[config.mk]
export PLATFORM = asap7
export DESIGN_NAME = select_sequencer
export DESIGN_NICKNAME = d
export VERILOG_FILES = /design/src/rtl/sel_seq_pkg.sv /design/src/rtl/select_sequencer_dwell_counter.sv /design/src/rtl/select_sequencer.sv
export SDC_FILE = /design/constraint.sdc
export NUM_CORES = 1
export LEC_CHECK = 0
export ABC_CLOCK_PERIOD_IN_PS = 260
export CAP_MARGIN = 20
export CORE_MARGIN = 2
export CORE_UTILIZATION = 30
export CORNER = BC
export DETAILED_ROUTE_END_ITERATION = 8
export DONT_BUFFER_PORTS = 1
export PLACE_DENSITY_LB_ADDON = 0.1
export SLEW_MARGIN = 20
export SYNTH_ARGS = -nofsm -noshare
export SYNTH_HDL_FRONTEND = slang
export SYNTH_SLANG_ARGS = --single-unit
export TNS_END_PERCENT = 5
[constraint.sdc]
# times in ps, capacitances in fF
create_clock -name clk -period 260 [get_ports clk]
set_input_delay 78 -clock clk [delete_from_list [all_inputs] [get_ports clk]]
set_output_delay 78 -clock clk [all_outputs]
set_load 2 [all_outputs]
[src/rtl/sel_seq_pkg.sv]
// ---------------------------------------------------------------------------
// sel_seq_pkg : shared types, constants and code helpers for select_sequencer
// Revision    : 1.0
// ---------------------------------------------------------------------------
`default_nettype none

package sel_seq_pkg;

  typedef enum logic [1:0] {
    IDLE = 2'd0,
    RUN  = 2'd1,
    DONE = 2'd2
  } state_e;

  localparam int CODE_W = 3;
  localparam logic [CODE_W-1:0] LAST_CODE = 3'd7;

  function automatic logic [CODE_W-1:0] bin2gray(input logic [CODE_W-1:0] b);
    return b ^ (b >> 1);
  endfunction

endpackage

`default_nettype wire

[src/rtl/select_sequencer_dwell_counter.sv]
// ---------------------------------------------------------------------------
// dwell_counter : hold-time counter with registered terminal-count flag
// Revision      : 1.0
// ---------------------------------------------------------------------------
`default_nettype none

module dwell_counter #(
  parameter int DWELL_W = 8
) (
  input  logic               clk,
  input  logic               rst,
  input  logic               clear,
  input  logic               enable,
  input  logic [DWELL_W-1:0] limit,
  output logic               tc
);

  logic [DWELL_W-1:0] count_q, count_d;
  logic               tc_q, tc_d;

  // limit is the value that will be in force next cycle, so tc_q always
  // matches (count_q == active limit) without a compare on the output path.
  always_comb begin
    count_d = count_q;
    if (clear) begin
      count_d = '0;
    end else if (enable) begin
      count_d = tc_q ? '0 : count_q + 1'b1;
    end
    tc_d = (count_d == limit);
  end

  always_ff @(posedge clk) begin
    if (rst) begin
      count_q <= '0;
      tc_q    <= 1'b0;
    end else begin
      count_q <= count_d;
      tc_q    <= tc_d;
    end
  end

  assign tc = tc_q;

endmodule

`default_nettype wire

[src/rtl/select_sequencer.sv]
// ---------------------------------------------------------------------------
// select_sequencer : steps a 3-bit select code through all eight values with
//                    programmable dwell; SEL_SEQ_GRAY_EN selects Gray order.
// Revision         : 1.0
// ---------------------------------------------------------------------------
`default_nettype none

module select_sequencer
  import sel_seq_pkg::*;
#(
  parameter int DWELL_W = 8
) (
  input  logic               clk,
  input  logic               rst,
  input  logic               start,
  input  logic               stop,
  input  logic               mode_cont,
  input  logic [DWELL_W-1:0] dwell,
  output logic               x,
  output logic               y,
  output logic               z,
  output logic               valid,
  output logic               step,
  output logic               done
);

  state_e              state_q, state_d;
  logic [CODE_W-1:0]   code_q, code_d;
  logic [CODE_W-1:0]   sel_q, sel_d;
  logic [DWELL_W-1:0]  dwell_lat_q, dwell_lat_d;
  logic                cont_q, cont_d;
  logic                valid_q, valid_d;
  logic                step_q, step_d;
  logic                done_q, done_d;
  logic                tc;
  logic                cnt_clear;

  always_comb begin
    state_d     = state_q;
    code_d      = code_q;
    dwell_lat_d = dwell_lat_q;
    cont_d      = cont_q;
    step_d      = 1'b0;
    done_d      = 1'b0;
    case (state_q)
      IDLE: begin
        if (start && !stop) begin
          dwell_lat_d = dwell;
          cont_d      = mode_cont;
          code_d      = '0;
          state_d     = RUN;
        end
      end
      RUN: begin
        if (stop) begin
          state_d = IDLE;
          code_d  = '0;
        end else if (tc) begin
          if (code_q != LAST_CODE) begin
            code_d = code_q + 1'b1;
            step_d = 1'b1;
          end else if (cont_q) begin
            code_d = '0;
            step_d = 1'b1;
          end else begin
            code_d  = '0;
            state_d = DONE;
            done_d  = 1'b1;
          end
        end
      end
      DONE: begin
        state_d = IDLE;
        code_d  = '0;
      end
      default: begin
        state_d = IDLE;
        code_d  = '0;
      end
    endcase
    valid_d = (state_d == RUN);
`ifdef SEL_SEQ_GRAY_EN
    sel_d = bin2gray(code_d);
`else
    sel_d = code_d;
`endif
  end

  // Count only while staying in RUN; any entry to or exit from RUN restarts it.
  assign cnt_clear = (state_q != RUN) || (state_d != RUN);

  dwell_counter #(
    .DWELL_W (DWELL_W)
  ) u_dwell_counter (
    .clk    (clk),
    .rst    (rst),
    .clear  (cnt_clear),
    .enable (1'b1),
    .limit  (dwell_lat_d),
    .tc     (tc)
  );

  always_ff @(posedge clk) begin
    if (rst) begin
      state_q     <= IDLE;
      code_q      <= '0;
      sel_q       <= '0;
      dwell_lat_q <= '0;
      cont_q      <= 1'b0;
      valid_q     <= 1'b0;
      step_q      <= 1'b0;
      done_q      <= 1'b0;
    end else begin
      state_q     <= state_d;
      code_q      <= code_d;
      sel_q       <= sel_d;
      dwell_lat_q <= dwell_lat_d;
      cont_q      <= cont_d;
      valid_q     <= valid_d;
      step_q      <= step_d;
      done_q      <= done_d;
    end
  end

  assign x     = sel_q[2];
  assign y     = sel_q[1];
  assign z     = sel_q[0];
  assign valid = valid_q;
  assign step  = step_q;
  assign done  = done_q;

endmodule

`default_nettype wire
Word-level counts from Yosys, hierarchy flattened

Cells that the tools add are included.
W data, S select, Z words.

Register bits after elaboration: 26
Word-level logic and storage cells: 47
Input bits: 13

Reductions and logical operators: 8
Bitwise logic cells: 2
$add $sub $neg: 2
Equal/unequal tests: 8
Mux-type cells: 18

Operators with widths:

| operator              | number |
|---|---|
| $mux W8               | 4 |
| $mux W3               | 4 |
| $mux W2               | 5 |
| $add A8 B1 Y8 const B | 1 |
| $eq A8 B8 Y1          | 1 |
| $pmux W3 S2           | 1 |
| $reduce_or A5 Y1      | 1 |
| $eq A2 B1 Y1 const B  | 2 |
| $ne A2 B1 Y1 const B  | 2 |
| $pmux W2 S2           | 1 |
| $reduce_and A2 Y1     | 2 |
| $reduce_or A4 Y1      | 1 |
| $add A3 B1 Y3 const B | 1 |
| $mux W1               | 3 |
| $ne A3 B2 Y1 const B  | 1 |
| $ne A3 B3 Y1 const B  | 1 |
| $logic_not A2 Y1      | 1 |
| $ne A2 B2 Y1 const B  | 1 |
| $not A1 Y1            | 2 |
| $logic_and A1 B1 Y1   | 1 |
| $logic_not A1 Y1      | 1 |
| $logic_or A1 B1 Y1    | 1 |

Logic depth before layout (Yosys ltp)

Word-level depth: 9
Depth in mapped cells: 10
Depth with buffers taken out: 7

Modules after synthesis

A second synthesis with hierarchy kept.

Cell total of the unflattened synthesis: 171
Area, all modules: 21.943 µm²

By module, submodules not included:

| module           | times used | area an instance (µm²) | cells an instance |
|---|---|---|---|
| select_sequencer | 1          | 11.431                 | 87 |
| dwell_counter    | 1          | 10.512                 | 84 |

Least setup slack after synthesis

OpenSTA, ideal clock, no wires.

Path type: input-to-reg
Start point: in start
End point: reg u_dwell_counter.tc_q (netlist: u_dwell_counter.tc)
Cell stages on the path: 8
Arrival: 239.5 ps
Setup slack: 5.5 ps
Required time: 245.0 ps
Buffers on the path: 2
Cell sequence: INVx1 OR4x1 BUFx6f BUFx2 AO21x1 XNOR2x2 AND5x2 OA221x2

Longest elaborated chain between the ends: 7

RTL lines:

| what                    | RTL line                             | RTL |
|---|---|---|
| start: declaration      | select_sequencer.sv:15               | `input logic start,` |
| $logic_and A1 B1 Y1 (*) | select_sequencer.sv:47               | `if (start && !stop) begin` |
| $mux W2                 | select_sequencer.sv:47               |  |
| $pmux W2 S2             | select_sequencer.sv:45               | `case (state_q)` |
| $ne A2 B1 Y1            | select_sequencer.sv:90               | `assign cnt_clear = (state_q != RUN) \|\| (state_d != RUN);` |
| $logic_or A1 B1 Y1      | select_sequencer.sv:90               |  |
| $mux W8                 | select_sequencer_dwell_counter.sv:25 | `if (clear) begin` |
| $eq A8 B8 Y1 (*)        | select_sequencer_dwell_counter.sv:30 | `tc_d = (count_d == limit);` |
| end signal: assignment  | select_sequencer_dwell_counter.sv:39 | `tc_q <= tc_d;` |
| end: declaration        | select_sequencer_dwell_counter.sv:19 | `logic tc_q, tc_d;` |

Mark *: on every way between the ends. The rest lies on a longest branch, timed or not.
A chain may end at the register's enable or synchronous reset.

Worst setup path after layout

Start point: reg u_dwell_counter.count_q[3]
End point: reg u_dwell_counter.tc_q (netlist: u_dwell_counter.tc)

Longest elaborated chain between the ends: 4

RTL lines:

| what                     | RTL line                             | RTL |
|---|---|---|
| start: declaration       | select_sequencer_dwell_counter.sv:18 | `logic [DWELL_W-1:0] count_q, count_d;` |
| start signal: assignment | select_sequencer_dwell_counter.sv:38 | `count_q <= count_d;` |
| $add A8 B1 Y8            | select_sequencer_dwell_counter.sv:28 | `count_d = tc_q ? '0 : count_q + 1'b1;` |
| $mux W8                  | select_sequencer_dwell_counter.sv:28 |  |
| $mux W8                  | select_sequencer_dwell_counter.sv:25 |  |
| $eq A8 B8 Y1             | select_sequencer_dwell_counter.sv:30 |  |

No other way between the ends.

==> flow_summary.ini <==
[run_status]
status = completed

[critical_path]
cpMaxStageDelayCell = DFFHQNx1
timing.rr.start = u_dwell_counter.count_q[3]
cpPeakStageDelay_ps = 44
r2r_slack_ps = 33
path_cells = OR4x2 > OR4x1 > XOR2x2 > NAND2x2 > XNOR2x1 > AND5x2 > OA221x2
worstPathRequired_ps = 291
crit_arrival_ps = 258
worst-path-buf-inv = 0
crit_path_end_kind = flip-flop
crit_path_max_fanout = 7
critPathLaunchType = flip-flop
path_delay_family = simple AND/OR/NAND/NOR gates
rr_worst_depth = 7
crit_type = reg2reg
startpoint = u_dwell_counter.count_q[3]
r2r_end = u_dwell_counter.tc

[synthesis]
syn_area_per_cell_um2 = 0.128
seq_area_frac_synth_pct = 35.7
synthDistinctLibCells = 31
syn_area_um2 = 20.4
synthCells = 160
syn-num-nets = 173
yosys_warnings = 1
ys_ff_latch = 25

[timing]
setup_tns_ps = 0
rsz0062_at_grt = false
fin_skew_ps = 3.37
period_share_pct = 87.1
fmax_ghz = 4.41
timing.slew.headroom_pct = 82.2
worst_pin_slew_ps = 57.0
setup_viol = 0
hold_viol = 0
slew_violations = 0
fin_crit_ps = 227

[finish]
register_area_um2 = 7.29
antenna_cells = 0
multiInputGateArea_um2 = 11.4
fill_cells = 314
fin_nets = 178
drive_above_1_share_pct = 30.5
area_growth_pct = 11.2
mostFrequentLayoutCells = DFFHQNx1 (25), INVx1 (19), NOR2x1 (16)
final_common_cell = DFFHQNx1

[cts]
clkSinkCount = 25
cts_buffers = 3
root_buffer = BUFx2
cts.htree.levels = 1
tritoncts = built
clkTransAtPathRegs_ps = 35
ctsResizeCount = 0
clockBufferDepth = 2
clk_latency_ps = 38
post-cts-setup-buffers = 0
cts_hold_buf = 0

[floorplan]
ios = 19
dieWidth_um = 12.3
start_util_pct = 32.0
fp-row-count = 29
core_area_um2 = 63.8
dieHeight_um = 12.3
die_area_um2 = 150

[placement]
gp_congestion = 0.521
post-dp-hpwl_um = 301
io_buffer_count = 0

[routing]
wl_um = 377
drt_iter0_drc = 42
drt-m2-wl_um = 154
drc = 0
avgViaCountPerCell = 6.06
dr.pass1.iters = 2
ant_nets = 0
wl_per_cell_um = 1.70
vias = 1345
m4_length_um = 37
routed-wl-m3_um = 172

[hold_path]
worst_hold_path.endpoint = state_q[0]
whs_path_depth = 1
worstHoldStart = rst
hold_path_class = in2reg

[global_route]
grt_usage_pct = 3.12
grt_max_degree = 16
grt_pass1_wl_um = 604
overflow = 0
first_global_vias = 1260

[pwr]
total_power_w = 0.000310
ir_drop_v = 0.00310
power_density_nw_per_um2 = 13700
leakage_nw = 14.4

[run]
maxCapViolCount = 0
## layer usage
metal	track usage, %	share of wire, %	vias up
M7	0	0	-
M6	0	0	0
M5	0.872	3.4	0
M4	2.15	9.8	12
M3	5.82	46	53
M2	6.46	41	737
M1	-	-	543
## cells in the mapped netlist (all sizes together)
| library cell | number | share of area, % |
|---|---|---|
| OAI21 | 4 | 2.3 |
| OR3 | 4 | 2.0 |
| OA21 | 7 | 3.5 |
| AND5 | 3 | 2.6 |
| XOR2 | 3 | 2.4 |
| XNOR2 | 7 | 5.6 |
| BUF | 8 | 4.3 |
| OR5 | 1 | 0.57 |
| AND3 | 9 | 3.9 |
| INV | 20 | 4.4 |
| OR2 | 2 | 1.0 |
| AND4 | 6 | 3.3 |
| DFFHQN | 25 | 36 |
| AO21 | 13 | 5.6 |
| OA221 | 1 | 1.1 |
| OA211 | 3 | 1.7 |
| AOI21 | 5 | 2.9 |
| NAND2 | 12 | 5.4 |
| AND2 | 6 | 2.6 |
| OR4 | 5 | 2.6 |
| NOR2 | 16 | 6.9 |
## registers in the layout (all words and copies together) (netlist names)
register	cells
dwell_lat_q	8
u_dwell_counter.count_q	8
sel_q	3
state_q	2
cont_q	1
done	1
step	1
u_dwell_counter.tc	1
## area by class of cell
type                       count  area share [%]
clock buffer                   4            2.89
inverter                      20            3.92
multi-input combinational    107            50.1
sequential                    25            32.1
tap                           58            7.45
timing repair buffer           8            3.59
## metrics by stage
stage	utilization [%]	std cells	hold WS [ps]	instance area, um2	setup WS (ps)
after detailed placement	34.6	218	46.9	22.1	3.94
after global routing	35.6	222	27.4	22.7	29.0
after floorplan	-	160	45.4	20.4	5.45
after global placement	34.6	218	46.6	22.1	6.12
final	35.6	222	30.2	22.7	33.5
after CTS	35.6	222	28.8	22.7	34.4
## kinds of logic (layout without fill, tap and decap cells)
kind of cell           after synthesis  after routing  synth area share [%]
XOR/XNOR                            10             10                  7.92
buffers and inverters               28             32                  8.64
AO/OA/AOI/OAI                       33             33                  17.1
AND/OR/NAND/NOR                     64             64                  30.7
flip-flops                          25             25                  35.7
## where the power goes
group          total [W]  switching, W  internal [W]
combinational  0.0000414     0.0000212     0.0000203
clock           0.000117     0.0000494     0.0000672
sequential      0.000152    0.00000209      0.000150
total           0.000310     0.0000727      0.000237
## worst max-delay path by stage
stage	endpoint	slack, ps	cells past startpoint
after floorplan	u_dwell_counter.tc	5	8
after global placement	u_dwell_counter.tc	6	8
after detailed placement	u_dwell_counter.tc	4	8
after CTS	u_dwell_counter.tc	34	7
after global routing	u_dwell_counter.tc	29	7
final	u_dwell_counter.tc	33	7
Power figures use the tool's default switching activity.
